===== src/rtl/execute_pipe_reg.sv =====
// rtl/execute_pipe_reg.sv - Y86-64 decode-to-execute pipeline register with condition-code register.
module execute_pipe_reg #(
  parameter logic [2:0] STAT_AOK  = 3'd1,
  parameter logic [2:0] STAT_HLT  = 3'd2,
  parameter logic [2:0] STAT_ADR  = 3'd3,
  parameter logic [2:0] STAT_INS  = 3'd4,
  parameter logic [3:0] RNONE     = 4'hF,
  parameter logic [3:0] NOP_ICODE = 4'h1,
  parameter logic [2:0] CC_RESET  = 3'b100
) (
  input  logic        clk,
  input  logic        reset,
  input  logic [2:0]  D_stat,
  input  logic [3:0]  D_icode,
  input  logic [3:0]  D_ifun,
  input  logic [63:0] D_valC,
  input  logic [63:0] d_valA,
  input  logic [63:0] d_valB,
  input  logic [3:0]  d_dstE,
  input  logic [3:0]  d_dstM,
  input  logic [3:0]  d_srcA,
  input  logic [3:0]  d_srcB,
  input  logic        E_stall,
  input  logic        E_bubble,
  input  logic [2:0]  cf,
  input  logic [2:0]  m_stat,
  input  logic [2:0]  W_stat,
  output logic [2:0]  E_stat,
  output logic [3:0]  E_icode,
  output logic [3:0]  E_ifun,
  output logic [63:0] E_valC,
  output logic [63:0] E_valA,
  output logic [63:0] E_valB,
  output logic [3:0]  E_dstE,
  output logic [3:0]  E_dstM,
  output logic [3:0]  E_srcA,
  output logic [3:0]  E_srcB,
  output logic [2:0]  outf,
  output logic        set_cc,
  output logic        ctl_err
);

  localparam logic [3:0] OPQ_ICODE = 4'h6;

  logic [2:0]  r_stat;
  logic [3:0]  r_icode;
  logic [3:0]  r_ifun;
  logic [63:0] r_valC;
  logic [63:0] r_valA;
  logic [63:0] r_valB;
  logic [3:0]  r_dstE;
  logic [3:0]  r_dstM;
  logic [3:0]  r_srcA;
  logic [3:0]  r_srcB;
  logic [2:0]  r_outf;
  logic        r_ctl_err;

  logic        w_m_exc;
  logic        w_W_exc;
  logic        w_set_cc;

  // Stall takes precedence over bubble; reset discards everything.
  always_ff @(posedge clk) begin
    if (reset || (E_bubble && !E_stall)) begin
      r_stat  <= STAT_AOK;
      r_icode <= NOP_ICODE;
      r_ifun  <= 4'h0;
      r_valC  <= 64'd0;
      r_valA  <= 64'd0;
      r_valB  <= 64'd0;
      r_dstE  <= RNONE;
      r_dstM  <= RNONE;
      r_srcA  <= RNONE;
      r_srcB  <= RNONE;
    end else if (!E_stall) begin
      r_stat  <= D_stat;
      r_icode <= D_icode;
      r_ifun  <= D_ifun;
      r_valC  <= D_valC;
      r_valA  <= d_valA;
      r_valB  <= d_valB;
      r_dstE  <= d_dstE;
      r_dstM  <= d_dstM;
      r_srcA  <= d_srcA;
      r_srcB  <= d_srcB;
    end
  end

  // Flags follow the instruction already in E, regardless of stall/bubble.
  assign w_m_exc  = (m_stat == STAT_ADR) || (m_stat == STAT_INS) || (m_stat == STAT_HLT);
  assign w_W_exc  = (W_stat == STAT_ADR) || (W_stat == STAT_INS) || (W_stat == STAT_HLT);
  assign w_set_cc = (r_icode == OPQ_ICODE) && !w_m_exc && !w_W_exc;

  always_ff @(posedge clk) begin
    if (reset) begin
      r_outf    <= CC_RESET;
      r_ctl_err <= 1'b0;
    end else begin
      if (w_set_cc) begin
        r_outf <= cf;
      end
      r_ctl_err <= E_stall && E_bubble;
    end
  end

  assign E_stat  = r_stat;
  assign E_icode = r_icode;
  assign E_ifun  = r_ifun;
  assign E_valC  = r_valC;
  assign E_valA  = r_valA;
  assign E_valB  = r_valB;
  assign E_dstE  = r_dstE;
  assign E_dstM  = r_dstM;
  assign E_srcA  = r_srcA;
  assign E_srcB  = r_srcB;
  assign outf    = r_outf;
  assign set_cc  = w_set_cc;
  assign ctl_err = r_ctl_err;

endmodule


===== config.mk =====
export PLATFORM = ihp-sg13g2
export DESIGN_NAME = execute_pipe_reg
export DESIGN_NICKNAME = d
export VERILOG_FILES = /design/src/rtl/execute_pipe_reg.sv
export SDC_FILE = /design/constraint.sdc
export NUM_CORES = 1
export LEC_CHECK = 0
export ABC_AREA = 1
export BUFFER_PORTS_ARGS = -buffer_cell sg13g2_buf_2
export CAP_MARGIN = 20
export CORE_UTILIZATION = 53
export CTS_CLUSTER_DIAMETER = 30
export DETAILED_ROUTE_END_ITERATION = 7
export GPL_TIMING_DRIVEN = 0
export MAX_ROUTING_LAYER = Metal4
export PLACE_DENSITY = 0.88
export SLEW_MARGIN = 20
export SYNTH_ARGS = -nofsm -noshare
export SYNTH_HDL_FRONTEND = slang
export SYNTH_SLANG_ARGS = --single-unit

===== constraint.sdc =====
create_clock -name clk -period 2.2 [get_ports clk]
set_clock_uncertainty 0.05 [all_clocks]
set_input_delay 0.44 -clock clk [delete_from_list [all_inputs] [get_ports clk]]
set_output_delay 0.44 -clock clk [all_outputs]
set_load 0.05 [all_outputs]

==> results by group, run 1 <==
Synthesis
  – Commonest register cell after synthesis: sg13g2_dfrbpq_1
  – Share of the synthesized netlist area taken by xor and xnor gates: 0%
  – Most frequent cell after synthesis: sg13g2_nand2_1
  – Mapped Avg Cell Area: 17.7 um^2
  – Post-synthesis cell type with the largest combined area: sg13g2_dfrbpq_1
  – Number of unique standard cell types used by synthesis: 20
  – Post-synth design cell area: 17,500 um^2
  – Register area share after synthesis: 62.5%
  – Leading cell types by total area after synthesis: sg13g2_dfrbpq_1, sg13g2_nand2_1, sg13g2_a21oi_1, sg13g2_buf_8, sg13g2_buf_2
  – Complex-gate fraction of the synthesized area: 10.5%
  – Main combinational cell family by area after synthesis: simple AND/OR/NAND/NOR gates
  – Leading post-synthesis cells by instance count: sg13g2_nand2_1, sg13g2_dfrbpq_1, sg13g2_a21oi_1, sg13g2_buf_2, sg13g2_buf_8
  – Synth Register Bits: 223
  – Cells after Synth: 989
  – Yosys Warn Count: 1
  – Fraction of synthesized cell area taken by the top area cell type: 62.5%
  – Simple-gate share of the synthesized area: 20.3%
  – Proportion of synthesized area in mux cells: 0%

Clock tree
  – CTS Buf Count: 76
  – CTS H-Tree Depth: 4
  – Clock tree from TritonCTS: done
  – Clock latency at the later pin of the worst-skew pair: 0.38 ns
  – Resize count post-CTS: 0
  – Root Buffer: sg13g2_buf_8
  – Reg clk slew, reported paths: 0.02 ns
  – Quantity of hold-fixing buffers added after cts: 0
  – Post-CTS setup-driven buffer insertion count: 0
  – Sinks on Clock Net: ~220
  – Longest Clk Path Bufs: 3

STA
  – Min setup slack post-route: 0.531 ns
  – Max Freq: 599 MHz
  – Final Setup Violations: 0
  – Worst-Margin Slew: 0.421 ns
  – Max Transition Viols Final: 0
  – Fin. Hold Viols: 0
  – Total Neg Setup Slack: 0 ns
  – Final critical-path required period: ~1.7 ns
  – Number of max-fanout violations in the final report: 1
  – Tcrit/Tclk final: ~76%
  – Setup repair after global routing missed its margin: false
  – Relative slew slack: between 80 and 90%

Critical path
  – Crit Path Class: flop to primary output
  – Crit path max-delay family: simple AND/OR/NAND/NOR gates
  – Buf/Inv on CP: 3
  – Required time at the endpoint of the critical path: between 1.5 and 2 ns
  – Max Fanout on Critical Path: 4
  – Critical Path Source Type: flop
  – Start of the worst register-to-register path: E_icode[1]
  – Critical path arrival: between 1 and 1.5 ns
  – Kind of end point of the critical path: primary output
  – Critical Path Source: E_icode[1]
  – Slowest Stage Delay on Critical Path: 0.22 ns
  – Slowest cell on crit path: sg13g2_dfrbpq_1
  – R2r setup slk: ~1.3 ns
  – Worst r2r path cells: 7
  – Chain of cells forming the critical path: nand2_1 > inv_1 > nand2_1 > nor2_2 > nand2_2 > inv_1 > buf_2
  – Capture point of the worst reg-to-reg path: outf[0]

Drt
  – Vias after detailed routing: 11,066
  – Drc violations: 0
  – Overall routed net length: 63,200 um
  – Post-route ant nets: 0
  – Detailed Route Iter0 Violations: 1,103
  – Via density: 5.97
  – Router iterations before antenna repair: 5
  – Average wire per cell in the routed design: roughly 34 um

Placement
  – Instance area after placement: between 20,000 and 25,000 um^2
  – Minimum setup slack after placement: 0.364 ns
  – Routability-driven placement congestion ratio: 0.792
  – Count of input and output buffers: 454
  – Detailed placement HPWL: 41,800 um

Finish
  – Diode count: 0
  – Number of fillers in the final layout: 980
  – Area growth, synth to finish: 59.0%
  – Share of layout cells above drive strength 1: between 30% and 40%
  – Number of nets in the layout: 2,047
  – Final instance area: 27,800 um^2

Pwr
  – VDD IR-drop max: 0.0119 V
  – Power density relative to cell area: 523 nW/um^2
  – Lkg Pwr: between 500 and 600 nW

Hold path
  – Worst hold-check path type: primary input to flop
  – Number of cells on the worst hold path: 3
  – Worst min-delay path startpoint: D_icode[2]
  – Hold Path End: E_icode[2]

Global routing
  – Vias in the first global route: 10,509
  – Wire length of the first global-routing pass: 90,400 um
  – Number of antenna violations at the first check in global routing: 0
  – Sum of overflow across all layers after global routing: 0
  – Combined global-route utilization of all metal layers: between 20% and 30%
  – Largest net degree at the start of global routing: 17

Floorplanning
  – Height of the die: 217 um
  – Starting Density: a little over half
  – Area enclosed by the die boundary: 46,900 um^2
  – Num ports: 456
  – Core region area: around 32,000 um^2
  – Die extent in x: between 200 and 250 um
  – Tapcells inserted: 0
  – Row count: 47

Flow run
  – Max-cap violation count: 0

Run status
  – Violations in the final reports: fanout limit
  – Status: finished with violations
-- layout make-up --
class                      count  area [um^2]  area share [%]
tie                          223         1620            5.82
clock buffer                  88         3860            13.9
buffer                        73         1120            4.02
sequential                   223        10900            39.3
inverter                      10         63.5           0.228
multi-input combinational    682         5380            19.3
clock inverter                29          207           0.744
timing repair buffer         526         4640            16.7
-- sequential cells by signal, indices dropped and copies added (netlist names) --
name and flops:
E_dstE 4, E_dstM 4, E_icode 4, E_ifun 4, E_srcA 4, E_srcB 4
E_stat 3, E_valA 64, E_valB 64, E_valC 64, ctl_err 1, outf 3
-- tightest hold or removal path: stages --
cell and delay, ns:
sg13g2_buf_2 0.06, sg13g2_nand2_1 0.03, sg13g2_a21oi_1 0.05
-- where the power goes --
group          internal (mW)  switching, mW
clock network           5.66           2.05
registers               5.68         0.0718
logic                  0.366          0.734
total                   11.7           2.85
-- per-layer routing --
metal / GRT usage (%) / routed length, um / up-vias / part of all wire (%)
Metal2: 47.1 / 32500 / 5401 / 51
Metal1: - / - / 4856 / -
Metal3: 22.7 / 24200 / 809 / 38
Metal4: 2.73 / 6550 / 0 / 10
Metal5: - / 0 / - / 0
-- logic make-up (layout without fill, tap and decap cells) --
group                  count (synthesis)  in the layout
and+or+nand+nor                      480            480
DFF                                  223            223
AOI/OAI and AO/OA                    202            202
buffers and inverters                 83            726
other                                  1            223
-- through the flow --
| step | utilization [%] | power, mW | hold slack, ns | std cells |
|---|---|---|---|---|
| after detailed placement | 73.9 | 6.80 | 0.239 | 1737 |
| after global routing | 86.5 | 14.8 | 0.134 | 1854 |
| after floorplan | - | 6.37 | 0.374 | 1211 |
| after CTS | 86.5 | 14.5 | 0.138 | 1854 |
| final | 86.5 | 14.6 | 0.176 | 1854 |
| after global placement | 72.2 | 6.74 | 0.236 | 1665 |
-- layout by cell type, fill, tap and decap left out --
cell             synthesis  layout
sg13g2_o21ai_1           1       1
sg13g2_buf_16            2      84
sg13g2_buf_1             1      73
sg13g2_tiehi             1     223
sg13g2_nand3_1          22      22
sg13g2_buf_8            25      31
sg13g2_buf_2            41     495
sg13g2_nor2_2            2       2
sg13g2_inv_2             2      20
sg13g2_nor2b_1           2       2
sg13g2_nor2_1            2       2
sg13g2_buf_4             4       4
sg13g2_nand2b_1          2       2
sg13g2_nor3_1            2       2
sg13g2_a21oi_1         201     201
sg13g2_nand2_1         447     447
sg13g2_inv_1             7      15
sg13g2_inv_4             1       4
sg13g2_nand2_2           1       1
sg13g2_dfrbpq_1        223     223
-- worst max-delay path by stage --
stage                       to  slack, ns  cells past startpoint
detailed placement  E_valA[12]       0.36                      9
global route            set_cc       0.43                      6
global placement        set_cc       0.71                      8
CTS                     set_cc       0.52                      6
floorplan               set_cc       0.83                      6
finish                  set_cc       0.53                      7
(Power assumes the default switching activity.)
==> run 2, diff against run 1 <==
CORE_UTILIZATION = 49   (was 53)
PLACE_DENSITY = 0.82   (was 0.88)
clock period = 1.7 ns   (was 2.2 ns; I/O delays follow)
==> results by group, run 2 (synthesis results as in run 1) <==
Drt
  – Average wire per cell in the routed design: 29.6 um
  – Metal3 Routed Length: between 20,000 and 25,000 um
  – Router iterations before antenna repair: 5
  – Routed length on Metal2: 28,300 um
  – Via density: 5.36
  – Post-route ant nets: 0
  – Drc violations: 0
  – Vias after detailed routing: 9,955
  – Detailed Route Iter0 Violations: 697
  – Metal4 routed wirelength: 3860 um
  – Overall routed net length: 55,000 um

Placement
  – Detailed placement HPWL: 41,900 um
  – Minimum setup slack after placement: -0.0619 ns
  – Count of input and output buffers: 454
  – Total placed cells including tap cells: 1,737
  – Routability-driven placement congestion ratio: 0.776

Finish
  – Number of fillers in the final layout: about 1,300
  – Share of layout cells above drive strength 1: 34.3%
  – Number of cells in the finished layout apart from fillers: 1,858
  – Number of nets in the layout: 2,052
  – Commonest cells after routing, fill and taps aside: sg13g2_buf_2, sg13g2_nand2_1, sg13g2_dfrbpq_1, sg13g2_tiehi, sg13g2_a21oi_1
  – Diode count: 0
  – Most common cell after layout, fill and taps aside: sg13g2_buf_2
  – Area growth, synth to finish: 59.0%

STA
  – Relative slew slack: between 80% and 90%
  – Total Neg Setup Slack: 0 ns
  – Fin. Hold Viols: 0
  – Worst-Margin Slew: approximately 0.44 ns
  – Min setup slack post-route: roughly 0.17 ns
  – Worst hold slack across all endpoints: 0.0828 ns
  – Final critical-path required period: 1.53 ns
  – Number of max-fanout violations in the final report: 1
  – Tcrit/Tclk final: 90.3%
  – Max Transition Viols Final: 0
  – Final Setup Violations: 0
  – Max Freq: 652 MHz
  – Setup repair after global routing missed its margin: false

Floorplanning
  – Core region area: between 30,000 and 40,000 um^2
  – Tapcells inserted: 0
  – Num ports: 456
  – Height of the die: 224 um
  – Die extent in x: 224 um
  – Starting Density: 50.1%
  – Area enclosed by the die boundary: about 50,000 um^2
  – Row count: 49

Hold path
  – Worst hold-check path type: primary input to flop
  – Worst min-delay path startpoint: d_valB[31]

Global routing
  – Wire length of the first global-routing pass: 80,200 um
  – Number of antenna violations at the first check in global routing: 0
  – Sum of overflow across all layers after global routing: 0
  – Vias in the first global route: about 10,000
  – Largest net degree at the start of global routing: 17
  – Combined global-route utilization of all metal layers: 19.6%

Clock tree
  – Reg clk slew, reported paths: around 0.02 ns
  – Quantity of hold-fixing buffers added after cts: 0
  – Clock latency at the later pin of the worst-skew pair: 0.38 ns
  – Clock tree from TritonCTS: done
  – Longest Clk Path Bufs: 3
  – CTS Buf Count: 81
  – CTS H-Tree Depth: 4
  – Post-CTS setup-driven buffer insertion count: 0
  – Root Buffer: sg13g2_buf_8
  – Sinks on Clock Net: 223
  – Resize count post-CTS: 0

Critical path
  – Chain of cells forming the critical path: nor2_1 > nand2_1 > nor2_2 > nand2_2 > inv_1 > buf_2
  – Slowest cell on crit path: sg13g2_dfrbpq_1
  – Start of the worst register-to-register path: E_icode[3]
  – Slowest Stage Delay on Critical Path: 0.19 ns
  – Critical Path Source Type: flop
  – Crit path max-delay family: simple AND/OR/NAND/NOR gates
  – Max Fanout on Critical Path: 4
  – Critical Path Source: E_icode[3]
  – Required time at the endpoint of the critical path: 1.31 ns
  – Crit Path Class: flop to primary output
  – Critical path arrival: 1.14 ns
  – Kind of end point of the critical path: primary output
  – Buf/Inv on CP: 2

Run status
  – Violations in the final reports: fanout limit
  – Status: finished with violations

Pwr
  – Lkg Pwr: 716 nW
  – Power density relative to cell area: approximately 670 nW/um^2
  – VDD IR-drop max: 0.0194 V

Flow run
  – Max-cap violation count: 0
==> run 2: cell types whose count changed in the layout (fill, tap and decap cells not counted) <==
cell / before / now
sg13g2_buf_16: 84 / 82
sg13g2_buf_8: 31 / 34
sg13g2_inv_1: 15 / 22
sg13g2_inv_2: 20 / 15
sg13g2_inv_4: 4 / 5
==> run 2: metrics by stage <==
stage / power, mW / area (um^2) / utilization [%]
finish: 18.6 / 27800 / 79.6
global route: 19.0 / 27800 / 79.6
CTS: 18.6 / 27800 / 79.6
detailed placement: 8.80 / 23700 / 68.0
global placement: 8.72 / 23200 / 66.5
floorplan: 8.25 / 19100 / -
==> run 2: layout make-up <==
type	count	area (um^2)	share of cell area, %
Tie cell	223	1620	5.82
Inverter	10	63.5	0.228
Clock buffer	89	3840	13.8
Sequential cell	223	10900	39.3
Multi-Input combinational cell	682	5380	19.3
Timing Repair Buffer	526	4640	16.7
Buffer	73	1120	4.02
Clock inverter	32	220	0.790
==> run 2: path summary, 6_finish.rpt <==
kind | cells past startpoint | endpoint | slack (ns)
worst min register to register | 2 | E_valA[6] | 0.25
worst max register to register | 6 | outf[0] | 0.83
worst min-delay path | 3 | E_valB[31] | 0.08
worst max-delay path | 6 | set_cc | 0.17
==> run 2: metal layers <==
metal	share of wire, %	vias to the layer above	track usage, %
Metal1	-	4863	-
Metal2	51	4669	36.6
Metal4	7.0	0	1.58
Metal5	0	-	-
Metal3	41	423	20.5
==> run 2: worst min-delay path, cell delays in order <==
cell,delay (ns)
sg13g2_buf_2,0.06
sg13g2_nand2_1,0.03
sg13g2_a21oi_1,0.05
==> run 2: power by group <==
part           internal, mW  switching, mW
Sequential             7.35         0.0826
Combinational         0.474          0.903
Clock                  7.28           2.52
==> run 3, diff against run 2 <==
--- a/config.mk
+++ b/config.mk
@@ -10,3 +10,5 @@
 export CAP_MARGIN = 20
-export CORE_UTILIZATION = 49
+export CELL_PAD_IN_SITES_DETAIL_PLACEMENT = 1
+export CELL_PAD_IN_SITES_GLOBAL_PLACEMENT = 1
+export CORE_UTILIZATION = 38
 export CTS_CLUSTER_DIAMETER = 30
@@ -15,3 +17,3 @@
 export MAX_ROUTING_LAYER = Metal4
-export PLACE_DENSITY = 0.82
+export PLACE_DENSITY_LB_ADDON = 0.1
 export SLEW_MARGIN = 20
==> constraint.sdc (replaced) <==
create_clock -name clk -period 1.7 [get_ports clk]
set_clock_uncertainty 0.05 [all_clocks]
set_input_delay 0.085 -clock clk [delete_from_list [all_inputs] [get_ports clk]]
set_output_delay 0.085 -clock clk [all_outputs]
set_load 0.05 [all_outputs]
==> results by group, run 3 (synthesis results as in run 1) <==
Run status
  – Status: finished with violations
  – Violations in the final reports: fanout limit

Clock tree
  – CTS Buf Count: 93
  – Resize count post-CTS: 0
  – Longest Clk Path Bufs: 3
  – Quantity of hold-fixing buffers added after cts: 238
  – Sinks on Clock Net: 223
  – Clock tree from TritonCTS: done
  – CTS H-Tree Depth: 4
  – Clock latency at the later pin of the worst-skew pair: 0.40 ns
  – Post-CTS setup-driven buffer insertion count: 0
  – Root Buffer: sg13g2_buf_8
  – Reg clk slew, reported paths: 0.02 ns

Finish
  – Number of fillers in the final layout: 2,763
  – Fin util: 71.5%
  – Share of layout cells above drive strength 1: 30.9%
  – Number of cells in the finished layout apart from fillers: 2,121
  – Area growth, synth to finish: 85.2%
  – Most common cell after layout, fill and taps aside: sg13g2_buf_2
  – Final instance area: 32,400 um^2
  – Number of nets in the layout: 2,302
  – Commonest cells after routing, fill and taps aside: sg13g2_buf_2, sg13g2_nand2_1, sg13g2_dlygate4sd3_1
  – Diode count: 0

Critical path
  – Crit path max-delay family: buffers and inverters
  – Worst r2r path cells: 8
  – Buf/Inv on CP: 8
  – Destination of the critical timing path: E_icode[1]
  – Critical Path Source Type: primary input
  – Max Fanout on Critical Path: 8
  – Slowest cell on crit path: sg13g2_dlygate4sd3_1
  – Kind of end point of the critical path: flop
  – Slowest Stage Delay on Critical Path: 0.40 ns
  – Start of the worst register-to-register path: E_icode[1]
  – Required time at the endpoint of the critical path: roughly 1.9 ns
  – Capture point of the worst reg-to-reg path: outf[2]
  – Critical path arrival: 1.76 ns
  – Chain of cells forming the critical path: buf_2 > inv_1 > o21ai_1 > buf_8 > buf_16 > buf_1 > buf_8 > buf_1 > a21oi_1 > dlygate4sd3_1
  – Critical Path Source: E_bubble
  – Crit Path Class: primary input to flop
  – Critical path depth in cells: 10
  – R2r setup slk: roughly 0.42 ns

Drt
  – Via density: 5.55
  – Post-route ant nets: 0
  – Overall routed net length: ~77,000 um
  – Drc violations: 0
  – Detailed Route Iter0 Violations: between 800 and 900
  – Average wire per cell in the routed design: 36.1 um
  – Router iterations before antenna repair: 5
  – Vias after detailed routing: 11,768

Global routing
  – Wire length of the first global-routing pass: 109,000 um
  – Largest net degree at the start of global routing: 17
  – Number of antenna violations at the first check in global routing: 0
  – Vias in the first global route: 12,290
  – Combined global-route utilization of all metal layers: 21.9%
  – Sum of overflow across all layers after global routing: 0

STA
  – Number of max-fanout violations in the final report: 1
  – Relative slew slack: 80.6%
  – Fin. Hold Viols: 0
  – Min setup slack post-route: 0.163 ns
  – Max Freq: 651 MHz
  – Worst-Margin Slew: just under 0.5 ns
  – Worst hold slack across all endpoints: around 0.026 ns
  – Total Neg Setup Slack: 0 ns
  – Final Setup Violations: 0
  – Setup repair after global routing missed its margin: false
  – Tcrit/Tclk final: 90.4%
  – Final critical-path required period: 1.54 ns
  – Max Transition Viols Final: 0

Floorplanning
  – Num ports: 456
  – Row count: 56
  – Height of the die: 250 um
  – Starting Density: 38.6%
  – Area enclosed by the die boundary: approximately 62,000 um^2
  – Tapcells inserted: 0
  – Die extent in x: about 250 um
  – Core region area: ~45,000 um^2

Placement
  – Minimum setup slack after placement: around 0.14 ns
  – Instance area after placement: between 20,000 and 25,000 um^2
  – Total placed cells including tap cells: 1,737
  – Routability-driven placement congestion ratio: 0.728
  – Count of input and output buffers: 454
  – Detailed placement HPWL: 44,000 um

Hold path
  – Worst hold-check path type: primary input to flop

Pwr
  – Lkg Pwr: 899 nW
  – VDD IR-drop max: 0.0144 V
  – Power Total: 20.8 mW
  – Power density relative to cell area: 643 nW/um^2

Flow run
  – Max-cap violation count: 0
[run 3: cell count changes in the layout (fill, tap and decap cells not counted), sizes merged]
cell / before / now
inv: 42 / 55
dlygate4sd3: 0 / 238
buf: 688 / 700
[run 3: how the worst min path moves through the flow]
stage / startpoint / endpoint / slack (ns) / cells past startpoint
2_1_floorplan: E_bubble / ctl_err / 0.13 / 2
3_3_place_gp: d_valB[20] / E_valB[20] / 0.21 / 3
3_5_place_dp: d_valB[0] / E_valB[0] / 0.21 / 3
4_1_cts: m_stat[0] / outf[1] / 0.004 / 6
5_1_grt: E_stall / E_valC[56] / 0.01 / 5
6_report: E_stall / E_valC[56] / 0.03 / 5
[run 3: area by class of cell]
cell class              instances  area (um^2)  share of cell area [%]
flip-flops and latches        223        10900                    33.7
repair buffers                764         8530                    26.3
multi-input cells             682         5380                    16.6
clock buffers                 101         4470                    13.8
tie cells                     223         1620                    5.00
plain buffers                  73         1120                    3.45
clock inverters                45          285                   0.880
inverters                      10         63.5                   0.196
[run 3: worst reg2reg max path: cells and delay by family, from the launching register on]
family / cells / stage delay (ns)
DFF: 1 / 0.22
and+or+nand+nor: 6 / 0.47
buffers and inverters: 2 / 0.42
[run 3: metal layers]
layer	share of wire (%)	GRT usage, %	wire length [um]	vias to the layer above
Metal5	0	-	0	-
Metal4	5.5	1.54	4190	0
Metal3	38	20.8	28800	422
Metal2	57	43.7	43700	5963
Metal1	-	-	-	5383
[run 3: where the power goes]
part / total (mW) / internal, mW / switching (mW)
Clock: 11.6 / 8.48 / 3.07
Combinational: 1.83 / 0.766 / 1.06
Sequential: 7.45 / 7.35 / 0.0971
Total: 20.8 / 16.6 / 4.23
